--- src/rtl/instr_fetch.sv ---
// instr_fetch: sequential instruction fetch front end for an SPI-backed
// instruction memory. It issues one word read at a time to the SPI read
// stage, converts the returned big-first byte stream into an RV32
// little-endian word, and holds it for the consumer until it is accepted.
//
// Optional feature: define IFETCH_PREFETCH_EN to add a one-entry prefetch
// buffer. While an instruction is being held, the buffer fetches the next
// sequential word so that back-to-back handshakes keep instr_valid high.
// With the macro undefined, the block fetches strictly one word at a time.
module instr_fetch #(
    parameter logic [23:0] RESET_PC = 24'h000000
) (
    input  logic        clk,
    input  logic        rst_n,
    input  logic        i_pc_load,
    input  logic [23:0] i_pc_load_addr,
    output logic        o_instr_valid,
    input  logic        i_instr_ready,
    output logic [31:0] o_instr_data,
    output logic [23:0] o_instr_pc,
    output logic        o_mem_start,
    output logic [23:0] o_mem_addr,
    input  logic        i_mem_done,
    input  logic [31:0] i_mem_data
);

    // Fetch addresses are always word aligned, including the reset vector.
    localparam logic [23:0] PC_MASK    = 24'hFFFFFC;
    localparam logic [23:0] RESET_PC_A = RESET_PC & PC_MASK;

    typedef enum logic [1:0] {
        S_IDLE = 2'd0,
        S_REQ  = 2'd1,
        S_HOLD = 2'd2
    } state_t;

    state_t      r_state;
    state_t      w_state_nxt;

    logic [23:0] r_fetch_pc;
    logic [31:0] r_instr_data;
    logic [23:0] r_instr_pc;

    logic        w_handshake;
    logic [23:0] w_load_pc;
    logic [23:0] w_seq_pc;

`ifdef IFETCH_PREFETCH_EN
    logic        r_pf_valid;
    logic        r_pf_busy;
    logic [31:0] r_pf_data;
    logic [23:0] r_pf_pc;
    logic        w_pf_done;
    logic        w_pf_fill;
`endif

    // The SPI stage delivers the lowest-address byte first in [31:24];
    // RV32 expects that byte in [7:0], so the four bytes are reversed.
    function automatic logic [31:0] f_spi_to_le(input logic [31:0] w);
        return {w[7:0], w[15:8], w[23:16], w[31:24]};
    endfunction

    assign w_handshake = o_instr_valid & i_instr_ready;
    // Masking keeps the low address bits of the redirect target out of the PC.
    assign w_load_pc   = i_pc_load_addr & PC_MASK;
    // 24-bit add wraps 0xFFFFFC to 0x000000 on its own.
    assign w_seq_pc    = r_instr_pc + 24'd4;

    assign o_instr_data = r_instr_data;
    assign o_instr_pc   = r_instr_pc;
    assign o_mem_addr   = r_fetch_pc;

`ifdef IFETCH_PREFETCH_EN
    assign w_pf_done = r_pf_busy & i_mem_done;
    // Buffer captures a prefetch result only when the held instruction is not
    // being consumed in the same cycle (otherwise the result goes straight out).
    assign w_pf_fill = rst_n & ~i_pc_load & (r_state == S_HOLD) &
                       ~w_handshake & w_pf_done;
`endif

    // State register.
    always_ff @(posedge clk) begin
        if (!rst_n) begin
            r_state <= S_IDLE;
        end else begin
            r_state <= w_state_nxt;
        end
    end

    // Next-state logic; a redirect always wins and forces one idle cycle.
    always_comb begin
        w_state_nxt = r_state;
        case (r_state)
            S_IDLE: begin
                w_state_nxt = S_REQ;
            end
            S_REQ: begin
                if (i_mem_done) begin
                    w_state_nxt = S_HOLD;
                end
            end
            S_HOLD: begin
                if (w_handshake) begin
`ifdef IFETCH_PREFETCH_EN
                    // Stay valid when a successor word is already available.
                    if (!(r_pf_valid || w_pf_done)) begin
                        w_state_nxt = S_REQ;
                    end
`else
                    w_state_nxt = S_REQ;
`endif
                end
            end
            default: begin
                w_state_nxt = S_IDLE;
            end
        endcase
        if (i_pc_load) begin
            w_state_nxt = S_IDLE;
        end
    end

    // Outputs decoded from the current state only.
    always_comb begin
        o_instr_valid = 1'b0;
        o_mem_start   = 1'b0;
        case (r_state)
            S_REQ: begin
                o_mem_start = 1'b1;
            end
            S_HOLD: begin
                o_instr_valid = 1'b1;
`ifdef IFETCH_PREFETCH_EN
                o_mem_start   = r_pf_busy;
`endif
            end
            default: begin
                o_instr_valid = 1'b0;
                o_mem_start   = 1'b0;
            end
        endcase
    end

    // Fetch PC, held instruction and prefetch bookkeeping.
    always_ff @(posedge clk) begin
        if (!rst_n) begin
            r_instr_data <= 32'h0;
            r_instr_pc   <= RESET_PC_A;
            r_fetch_pc   <= RESET_PC_A;
`ifdef IFETCH_PREFETCH_EN
            r_pf_valid   <= 1'b0;
            r_pf_busy    <= 1'b0;
`endif
        end else if (i_pc_load) begin
            // Any read in flight is abandoned; its result is never captured.
            r_fetch_pc <= w_load_pc;
`ifdef IFETCH_PREFETCH_EN
            r_pf_valid <= 1'b0;
            r_pf_busy  <= 1'b0;
`endif
        end else begin
            case (r_state)
                S_REQ: begin
                    if (i_mem_done) begin
                        r_instr_data <= f_spi_to_le(i_mem_data);
                        r_instr_pc   <= r_fetch_pc;
                    end
                end
                S_HOLD: begin
`ifdef IFETCH_PREFETCH_EN
                    if (w_handshake) begin
                        if (r_pf_valid) begin
                            r_instr_data <= r_pf_data;
                            r_instr_pc   <= r_pf_pc;
                            r_pf_valid   <= 1'b0;
                        end else if (w_pf_done) begin
                            r_instr_data <= f_spi_to_le(i_mem_data);
                            r_instr_pc   <= r_fetch_pc;
                            r_pf_busy    <= 1'b0;
                        end else if (r_pf_busy) begin
                            // The in-flight prefetch becomes the demand fetch;
                            // r_fetch_pc already points at it, so the request
                            // stays asserted with a stable address.
                            r_pf_busy <= 1'b0;
                        end else begin
                            r_fetch_pc <= w_seq_pc;
                        end
                    end else if (r_pf_busy) begin
                        if (i_mem_done) begin
                            r_pf_valid <= 1'b1;
                            r_pf_busy  <= 1'b0;
                        end
                    end else if (!r_pf_valid) begin
                        // Issued from a registered flag, so the request is
                        // always low in the cycle right after a completion.
                        r_pf_busy  <= 1'b1;
                        r_fetch_pc <= w_seq_pc;
                    end
`else
                    if (w_handshake) begin
                        r_fetch_pc <= w_seq_pc;
                    end
`endif
                end
                default: begin
                end
            endcase
        end
    end

`ifdef IFETCH_PREFETCH_EN
    // Prefetch buffer payload; validity is tracked by r_pf_valid.
    always_ff @(posedge clk) begin
        if (w_pf_fill) begin
            r_pf_data <= f_spi_to_le(i_mem_data);
            r_pf_pc   <= r_fetch_pc;
        end
    end
`endif

endmodule

--- config.mk ---
export PLATFORM = ihp-sg13g2
export DESIGN_NAME = instr_fetch
export DESIGN_NICKNAME = d
export VERILOG_FILES = /design/src/rtl/instr_fetch.sv
export SDC_FILE = /design/constraint.sdc
export NUM_CORES = 1
export LEC_CHECK = 0
export BUFFER_PORTS_ARGS = -buffer_cell sg13g2_buf_2
export CAP_MARGIN = 0
export CORE_ASPECT_RATIO = 1.5
export CORE_MARGIN = 25
export CORE_UTILIZATION = 56
export CTS_CLUSTER_DIAMETER = 50
export CTS_CLUSTER_SIZE = 7
export DETAILED_ROUTE_END_ITERATION = 10
export PLACE_DENSITY = 0.94
export SYNTH_ARGS = -nofsm -noshare
export SYNTH_HDL_FRONTEND = slang
export SYNTH_SLANG_ARGS = --single-unit
--- constraint.sdc ---
create_clock -name clk -period 2.2 [get_ports clk]
set_input_delay 0.11 -clock clk [delete_from_list [all_inputs] [get_ports clk]]
set_output_delay 0.11 -clock clk [all_outputs]
set_load 0.01 [all_outputs]
==> reports/qor.csv, run 1 <==
metric,value,unit
Slew @ Worst Pin,0.464,ns
mean cell area of the mapped netlist,16.2,um2
Area Growth Syn to Fin,44.0,%
H-tree depth,4,
slew margin rel.,0.815,
"FF+latch count, synth",82,
fin util,0.837,
setup TNS,0,ns
Crit path largest cell delay,0.47,ns
GP Congestion,0.569,
Post-synth top flop,dfrbpq_1,
die area,27200,um2
"CTS clk-pin slew, worst paths",0.03,ns
CTS tree,built,
most frequent cells after synthesis,"dfrbpq_1 (82), o21ai_1 (79), nand2_1 (73)",
DRT Pass-1 Iters,4,
most instantiated library cell after synthesis,dfrbpq_1,
antenna cells,0,
CTS Buffer Depth,2,
Initial Utilization,0.581,
post-synth top area share,0.549,
fillcell total,442,
final setup fails,0,
vias,4600,
# rows,36,
CP Capture Type,flop,
Chip Width,143,um
pin count of the biggest net entering global routing,17,
Max-Cap Viols,0,
later-pin clock latency in the skew report,0.34,ns
ANT nets after route,0,
initial antenna violation count,0,
number of global-route vias before repair,4438,
max-fanout violation count,1,
"Critical Path, Cell by Cell",nand4_1 > nor4_2 > nand4_1 > xor2_1 > a221oi_1,
clk root buf,buf_4,
core area,12600,um2
synth unique cells,24,
part of the Yosys area used for sequential elements,0.549,
CP max FO,8,
Post-Route Skew,0.00678,ns
Via density,6.00,
fmax,0.551,GHz
Ys Warns,1,
status,"complete, but fails checks",
failing checks,fanout limit,
tap cells,0,
"top cells by area, synth","dfrbpq_1 (55%), o21ai_1 (9.8%), a21oi_1 (8.9%)",
CP dominant cell by count,nand4_1,
Final Hold Vio Count,0,
share of cells above drive strength 1,0.206,
cell count after synthesis,452,
Routed WL per cell,29.4,um
VDD IR max,5.23,mV
Critical Path RT,2.40,ns
gr ovfl total,0,
Post-Synthesis Cell Area,7320,um2
Critical Path Slowest Stage Cell,nor4_2,
Worst EP arrival,2.01,ns
CTS sink cnt,82,
placed insts,687,
final worst path period share,0.825,
IO Pins,143,
initial DRC count,404,
Detailed Route WL,22.5,mm
gr usage total,0.114,
Port Buffers,140,
Static Leak,215,nW
RSZ-0062 raised after global routing,false,
first-pass GRT wire length,33.5,mm
PD cells,315,nW/um2
Final Max Tran Viols,0,
"area leader, netlist",dfrbpq_1,
post-cts sizing count,0,
Setup CP Type,reg2reg,
Final Non-Filler Cells,767,
fin nets,816,
residual DRC count,0,
Min-Delay Path Class,in2reg,
CP startpoint kind,flop,
die height,190,um
Final min period,1.82,ns
detailed placement HPWL,15.4,mm
CTS Buf Count,17,
[path summary, 6_finish.rpt]
kind                                    startpoint             end  cells after the start  slack (ns)
worst max register to register       o_instr_pc[7]  o_mem_addr[23]                      5        0.38
worst min-delay path            i_pc_load_addr[17]  o_mem_addr[17]                      3        0.04
worst min register to register      o_mem_addr[16]  o_instr_pc[16]                      2        0.31
worst max-delay path                 o_instr_pc[7]  o_mem_addr[23]                      5        0.38
[power by group]
part	internal [W]	total (W)	switching, W
Combinational	0.000124	0.000259	0.000136
Clock	0.000568	0.000983	0.000414
Sequential	0.00206	0.00208	0.0000196
Total	0.00275	0.00332	0.000570
[final cells by class]
type	count	area, um2	area share
flip-flops and latches	82	4020	0.381
multi-input cells	324	2980	0.283
repair buffers	239	2430	0.231
tie cells	82	595	0.0564
clock buffers	17	392	0.0372
clock inverters	14	76.2	0.00723
inverters	9	49.0	0.00464
[worst max-delay path: cells and delay by family (launching register included)]
family,cells,cell delay (ns)
xor+xnor,1,0.14
compound gates,1,0.13
flops,1,0.25
simple gates,3,1.15
[cells in the final DEF (no fill, tap or decap), types with 13 or more instances in the layout]
cell type,n
dlygate4sd3_1,49
nand2_1,73
tiehi,82
inv_1,23
buf_8,16
buf_1,50
a21oi_1,72
buf_2,140
dfrbpq_1,82
nand3_1,13
o21ai_1,79
nor2_1,19
[state kept, by name, indices dropped and copies added (netlist names)]
signal / cells
o_mem_addr: 24
r_state: 2
o_instr_pc: 24
o_instr_data: 32
[kinds of logic (layout without fill, tap and decap cells)]
kind of cell / Yosys count / in the layout / share of synthesized area
simple gates: 143 / 143 / 0.164
compound gates: 162 / 162 / 0.206
buf+inv: 45 / 279 / 0.0429
flops: 82 / 82 / 0.549
other cells: 1 / 82 / 0.000991
xor+xnor: 19 / 19 / 0.0377
[layer usage]
| metal | global-route usage | routed length (um) |
|---|---|---|
| Metal3 | 0.153 | 8780 |
| Metal5 | 0 | 20 |
| Metal2 | 0.311 | 11800 |
| Metal4 | 0.00819 | 1990 |
[timing repair]
item / CTS / global route
setup buffers: 0 / 0
hold buffers: 48 / 1
endpoints found under the hold margin: 48 / 1
[per-stage QoR]
| stage | hold WS (ns) | power (W) | worst slack, ns | area [um2] |
|---|---|---|---|---|
| floorplan | 0.213 | 0.00219 | 0.900 | 7910 |
| global placement | 0.281 | 0.00228 | 0.591 | 9280 |
| detailed placement | 0.284 | 0.00229 | 0.478 | 9280 |
| CTS | 0.00251 | 0.00331 | 0.411 | 10500 |
| global route | 0.0101 | 0.00342 | 0.276 | 10500 |
| finish | 0.0359 | 0.00332 | 0.384 | 10500 |
Power figures use the tool's default switching activity.
==> inputs of run 2 (changes only) <==
Settings changed: ABC_AREA set to 1, CORE_UTILIZATION 56 to 46, PLACE_DENSITY 0.94 to 0.84.
Clock period 2.2 ns to 1.6 ns, I/O delays scaled along.
==> reports/qor.csv, run 2 <==
metric,value,unit,change
CP max FO,4,,-4
pin count of the biggest net entering global routing,17,,unchanged
die area,29700,um2,+8.9%
Static Leak,327,nW,+52%
Place WS,-0.103,ns,-0.580 ns
Comb pwr share,0.064,,-0.014
Final min period,1.69,ns,-0.122 ns
PD cells,530,nW/um2,+68%
"CTS clk-pin slew, worst paths",0.03,ns,about the same
Post-Route Skew,0.00654,ns,-0.000237 ns
tap cells,0,,unchanged
GP Congestion,0.606,,+6.4%
# rows,38,,+5.6%
fin util,0.728,,-0.109
Post-Synthesis Cell Area,6790,um2,-7.2%
Clock Power Share,0.403,,+0.107
RSZ-0062 raised after global routing,true,,
"area leader, netlist",dfrbpq_1,,
VDD IR max,3.54,mV,-32%
setup TNS,-0.330,ns,-0.330 ns
final worst path period share,1.06,,+0.233
Max-Cap Viols,0,,unchanged
Routed WL per cell,26.2,um,-11%
detailed placement HPWL,14.3,mm,-7.2%
most frequent cells after synthesis,"dfrbpq_1 (82), a21oi_1 (80), inv_1 (72)",,
CP startpoint kind,flop,,
residual DRC count,0,,unchanged
die height,199,um,+4.6%
fmax,0.590,GHz,+7.2%
slew margin rel.,0.844,,+0.0287
Via density,5.42,,-9.6%
CTS Buffer Depth,2,,unchanged
CTS tree,built,,
core area,14100,um2,+12%
sw power,0.000901,W,+58%
CTS Buf Count,17,,unchanged
Metal4 routed WL,734,um,-63%
synth unique cells,17,,-29%
Post-synth top flop,dfrbpq_1,,
most instantiated library cell after synthesis,dfrbpq_1,,
clk root buf,buf_8,,
ANT nets after route,0,,unchanged
sequential group share of total power,0.533,,-0.093
"commonest non-fill, non-tap cell in the layout",buf_2,,
Initial Utilization,0.481,,-0.100
post-synth top area share,0.591,,+0.0428
initial DRC count,253,,-37%
routed wl Metal3,8.43,mm,-4.0%
Sw Share,0.165,,-0.00620
first-pass GRT wire length,29.0,mm,-13%
max-fanout violation count,1,,unchanged
cell count after synthesis,422,,-6.6%
Ys Warns,1,,unchanged
Slew @ Worst Pin,0.392,ns,-0.0720 ns
fin nets,791,,-3.1%
mean cell area of the mapped netlist,16.1,um2,-0.64%
Metal2 Routed Length,10.3,mm,-13%
initial antenna violation count,0,,unchanged
Final Max Tran Viols,0,,unchanged
"commonest non-fill, non-tap cells in the layout","buf_2 (144), tiehi (82), inv_1 (81)",,
vias,4025,,-13%
antenna cells,0,,unchanged
share of cells above drive strength 1,0.243,,+0.0366
status,"complete, but fails checks",,
final worst slack,-0.0941,ns,-0.478 ns
Area Growth Syn to Fin,51.4,%,
number of global-route vias before repair,4006,,-9.7%
DRT Pass-1 Iters,4,,unchanged
final setup fails,4,,+4
Final Hold Vio Count,0,,unchanged
part of the Yosys area used for sequential elements,0.591,,+0.0428
placed insts,673,,-2.0%
H-tree depth,4,,unchanged
highest metal used,Metal5,,
Setup CP Type,reg2reg,,
later-pin clock latency in the skew report,0.29,ns,-0.05 ns
"top cells by area, synth","dfrbpq_1 (59%), a21oi_1 (11%), o21ai_1 (7.7%)",,
Port Buffers,140,,unchanged
Final Non-Filler Cells,742,,-3.3%
Worst EP arrival,1.86,ns,-0.15 ns
P_int,0.00455,W,+65%
Chip Width,149,um,+4.1%
Min-Delay Path Class,in2reg,,
max reg flops,32,,unchanged
CP Capture Type,flop,,
gr ovfl total,0,,unchanged
Detailed Route WL,19.5,mm,-14%
CTS sink cnt,82,,unchanged
IO Pins,143,,unchanged
"FF+latch count, synth",82,,unchanged
failing checks,"fanout limit, setup timing",,
Critical Path RT,1.77,ns,-0.63 ns
gr usage total,0.0896,,-0.0242
run 2: final cells by class:
| cell class | instances | area, um2 |
|---|---|---|
| Sequential cell | 82 | 4020 |
| Multi-Input combinational cell | 238 | 2180 |
| Timing Repair Buffer | 237 | 2250 |
| Fill cell | 605 | 3850 |
| Clock inverter | 14 | 76.2 |
| Clock buffer | 17 | 749 |
| Tie cell | 82 | 595 |
| Inverter | 72 | 401 |
run 2: kinds of logic (layout without fill, tap and decap cells):
kind of cell    Yosys count  in the layout  share of synthesized area
compound gates          160            160                      0.219
buf+inv                 101            340                     0.0887
other cells               1             82                    0.00107
simple gates             77             77                     0.0972
xor+xnor                  1              1                    0.00214
flops                    82             82                      0.591
run 2: power by group through the flow:
stage	clock, W	combinational (W)	sequential, W
final	0.00220	0.000349	0.00290
after global routing	0.00232	0.000384	0.00291
after CTS	0.00223	0.000337	0.00290
after detailed placement	0	0.000291	0.00293
after global placement	0	0.000284	0.00292
after floorplan	0	0.000123	0.00293
run 2: final timing paths:
path,from,depth (start not counted),end,slack [ns]
max,o_instr_pc[4],13,o_mem_addr[23],-0.09
min,i_pc_load_addr[23],3,o_mem_addr[23],0.02
min reg2reg,o_instr_data[26],2,o_instr_data[26],0.29
max reg2reg,o_instr_pc[4],13,o_mem_addr[23],-0.09
run 2: critical path: stages, from the launching register on:
cell and delay [ns]:
dfrbpq_2 0.19, inv_2 0.04, nor3_2 0.11, nand4_1 0.17, nor3_2 0.14, nand4_1 0.12
buf_2 0.11, nor3_2 0.08, nand4_1 0.15, nor3_2 0.15, nand3_1 0.12, nand2_1 0.06
nand3_1 0.07, a21oi_1 0.07
run 2: metal layers:
metal,vias to the layer above,GRT usage
Metal1,2024,-
Metal2,1848,0.232
Metal3,149,0.136
Metal4,4,0.000774
Metal5,-,0
run 2: stage by stage:
step | hold slack (ns) | power, W | cell area, um2
after floorplan | 0.192 | 0.00306 | 7390
after global placement | 0.275 | 0.00321 | 8880
after detailed placement | 0.281 | 0.00322 | 8880
after CTS | 0.00327 | 0.00547 | 10200
after global routing | 0.00340 | 0.00561 | 10300
final | 0.0157 | 0.00545 | 10300
run 2: timing repair:
action	CTS	global route
gates resized for setup	3	8
hold buffers	29	1
pin swaps	3	5
endpoints found under the hold margin	29	1
setup buffers	5	3
setup endpoints to repair	4	8
==> inputs of run 3 (changes only) <==
Settings changed: CTS_BUF_LIST set to sg13g2_buf_16, CTS_CLUSTER_SIZE 7 to not set.
==> reports/qor.csv, run 3 (synthesis results as in run 2) <==
metric,value,unit,change
Worst Setup SP,o_instr_pc[4],,
Setup CP Type,reg2reg,,
clk root buf,buf_16,,
H-tree depth,4,,unchanged
"CTS clk-pin slew, worst paths",0.02,ns,about the same
Final Max Tran Viols,0,,unchanged
Final min period,1.70,ns,+0.00305 ns
status,"complete, but fails checks",,
VDD IR max,3.51,mV,-0.87%
max-fanout violation count,1,,unchanged
CP startpoint kind,flop,,
routed wl Metal3,8.05,mm,-4.4%
residual DRC count,0,,unchanged
final worst slack,-0.0972,ns,-0.00305 ns
CTS Buffer Depth,2,,unchanged
fillcell total,662,,+9.4%
Initial Utilization,0.481,,unchanged
gr usage total,0.0811,,-0.00850
Multi-input gate area,2180,um2,unchanged
ANT nets after route,0,,unchanged
CP max FO,4,,unchanged
placed insts,673,,unchanged
first-pass GRT wire length,26.3,mm,-9.3%
Chip Width,149,um,unchanged
Routed WL per cell,24.9,um,-5.1%
Via density,5.23,,-3.6%
Place WS,-0.103,ns,unchanged
vias,3724,,-7.5%
pin count of the biggest net entering global routing,17,,unchanged
Clock Power Share,0.410,,+0.007
Min-Delay Path Class,in2reg,,
CP Capture Type,flop,,
final setup fails,5,,+1
Seq. cell area,4020,um2,unchanged
Worst EP arrival,1.78,ns,-0.08 ns
antenna cells,0,,unchanged
CTS sink cnt,82,,unchanged
Hold Path Origin,i_mem_done,,
max reg flops,32,,unchanged
fin nets,761,,-3.8%
share of cells above drive strength 1,0.253,,+0.0102
RSZ-0062 raised after global routing,true,,
fmax,0.589,GHz,-0.18%
Max-Cap Viols,0,,unchanged
die height,199,um,unchanged
Static Leak,341,nW,+4.4%
slew margin rel.,0.842,,-0.00151
Slew @ Worst Pin,0.396,ns,+0.00378 ns
IO Pins,143,,unchanged
number of global-route vias before repair,3810,,-4.9%
detailed placement HPWL,14.3,mm,unchanged
die area,29700,um2,unchanged
"commonest non-fill, non-tap cell in the layout",buf_2,,
GP Congestion,0.606,,unchanged
Final Hold Vio Count,0,,unchanged
Detailed Route WL,17.7,mm,-8.9%
CTS Buf Count,17,,unchanged
P_int,0.00455,W,about the same
Post-Route Skew,0.00608,ns,-0.000460 ns
Critical Path RT,1.68,ns,-0.09 ns
DRT Pass-1 Iters,4,,unchanged
Metal4 routed WL,420,um,-43%
later-pin clock latency in the skew report,0.21,ns,-0.08 ns
initial DRC count,201,,-21%
core area,14100,um2,unchanged
"commonest non-fill, non-tap cells in the layout","buf_2 (144), tiehi (82), inv_1 (81)",,
sw power,0.000881,W,-2.3%
RR Startpoint,o_instr_pc[4],,
gr ovfl total,0,,unchanged
Port Buffers,140,,unchanged
# rows,38,,unchanged
sequential group share of total power,0.535,,+0.002
Final Non-Filler Cells,712,,-4.0%
Comb pwr share,0.055,,-0.009
failing checks,"fanout limit, setup timing",,
Sw Share,0.162,,-0.00316
PD cells,553,nW/um2,+4.4%
tap cells,0,,unchanged
final worst path period share,1.06,,+0.00191
initial antenna violation count,0,,unchanged
CTS tree,built,,
Metal2 Routed Length,9.24,mm,-10%
Area Growth Syn to Fin,44.5,%,
run 3: layer usage:
layer / GRT usage / share of wire / vias to the layer above
Metal1: - / - / 1962
Metal5: 0 / 0.000056 / -
Metal4: 0 / 0.024 / 2
Metal3: 0.130 / 0.45 / 82
Metal2: 0.202 / 0.52 / 1678
run 3: power groups by stage:
stage / sequential (W) / combinational, W / clock, W
final: 0.00291 / 0.000297 / 0.00223
after global placement: 0.00292 / 0.000284 / 0
after global routing: 0.00291 / 0.000330 / 0.00234
after detailed placement: 0.00293 / 0.000291 / 0
after CTS: 0.00290 / 0.000294 / 0.00227
after floorplan: 0.00293 / 0.000123 / 0
run 3: worst paths after layout:
check                endpoint  depth (start not counted)  slack, ns
max reg2reg    o_mem_addr[23]                         13       -0.1
max            o_mem_addr[23]                         13       -0.1
min                r_state[1]                          3       0.07
min reg2reg  o_instr_data[20]                          2       0.28
run 3: layout make-up:
class | instances | area share
flip-flops and latches | 82 | 0.410
multi-input cells | 238 | 0.223
inverters | 72 | 0.0409
clock buffers | 17 | 0.0786
tie cells | 82 | 0.0606
repair buffers | 207 | 0.180
clock inverters | 14 | 0.00776
run 3: timing repair:
| item | in CTS | in global routing |
|---|---|---|
| hold buffers | 0 | 0 |
| gates resized for setup | 3 | 8 |
| endpoints found under the setup margin | 4 | 8 |
| cloned | 0 | 0 |
| pin swaps | 3 | 5 |
| setup buffers | 5 | 3 |
run 3: through the flow:
stage | setup TNS, ns | cell area, um2 | hold slack (ns) | utilization | power (W)
after global placement | -0.0699 | 8880 | 0.275 | 0.628 | 0.00321
after global routing | -1.31 | 9820 | 0.0589 | 0.694 | 0.00558
after detailed placement | -0.304 | 8880 | 0.281 | 0.628 | 0.00322
after floorplan | -0.172 | 7390 | 0.192 | - | 0.00306
after CTS | -0.423 | 9770 | 0.0553 | 0.691 | 0.00546
final | -0.341 | 9820 | 0.0688 | 0.694 | 0.00543
run 3: critical path: stages, from the launching register on:
cell      delay [ns]
dfrbpq_2        0.19
inv_2           0.04
nor3_2          0.11
nand4_1         0.17
nor3_2          0.14
nand4_1         0.12
buf_2           0.11
nor3_2          0.08
nand4_1         0.15
nor3_2          0.15
nand3_1         0.12
nand2_1         0.06
nand3_1         0.07
a21oi_1         0.08
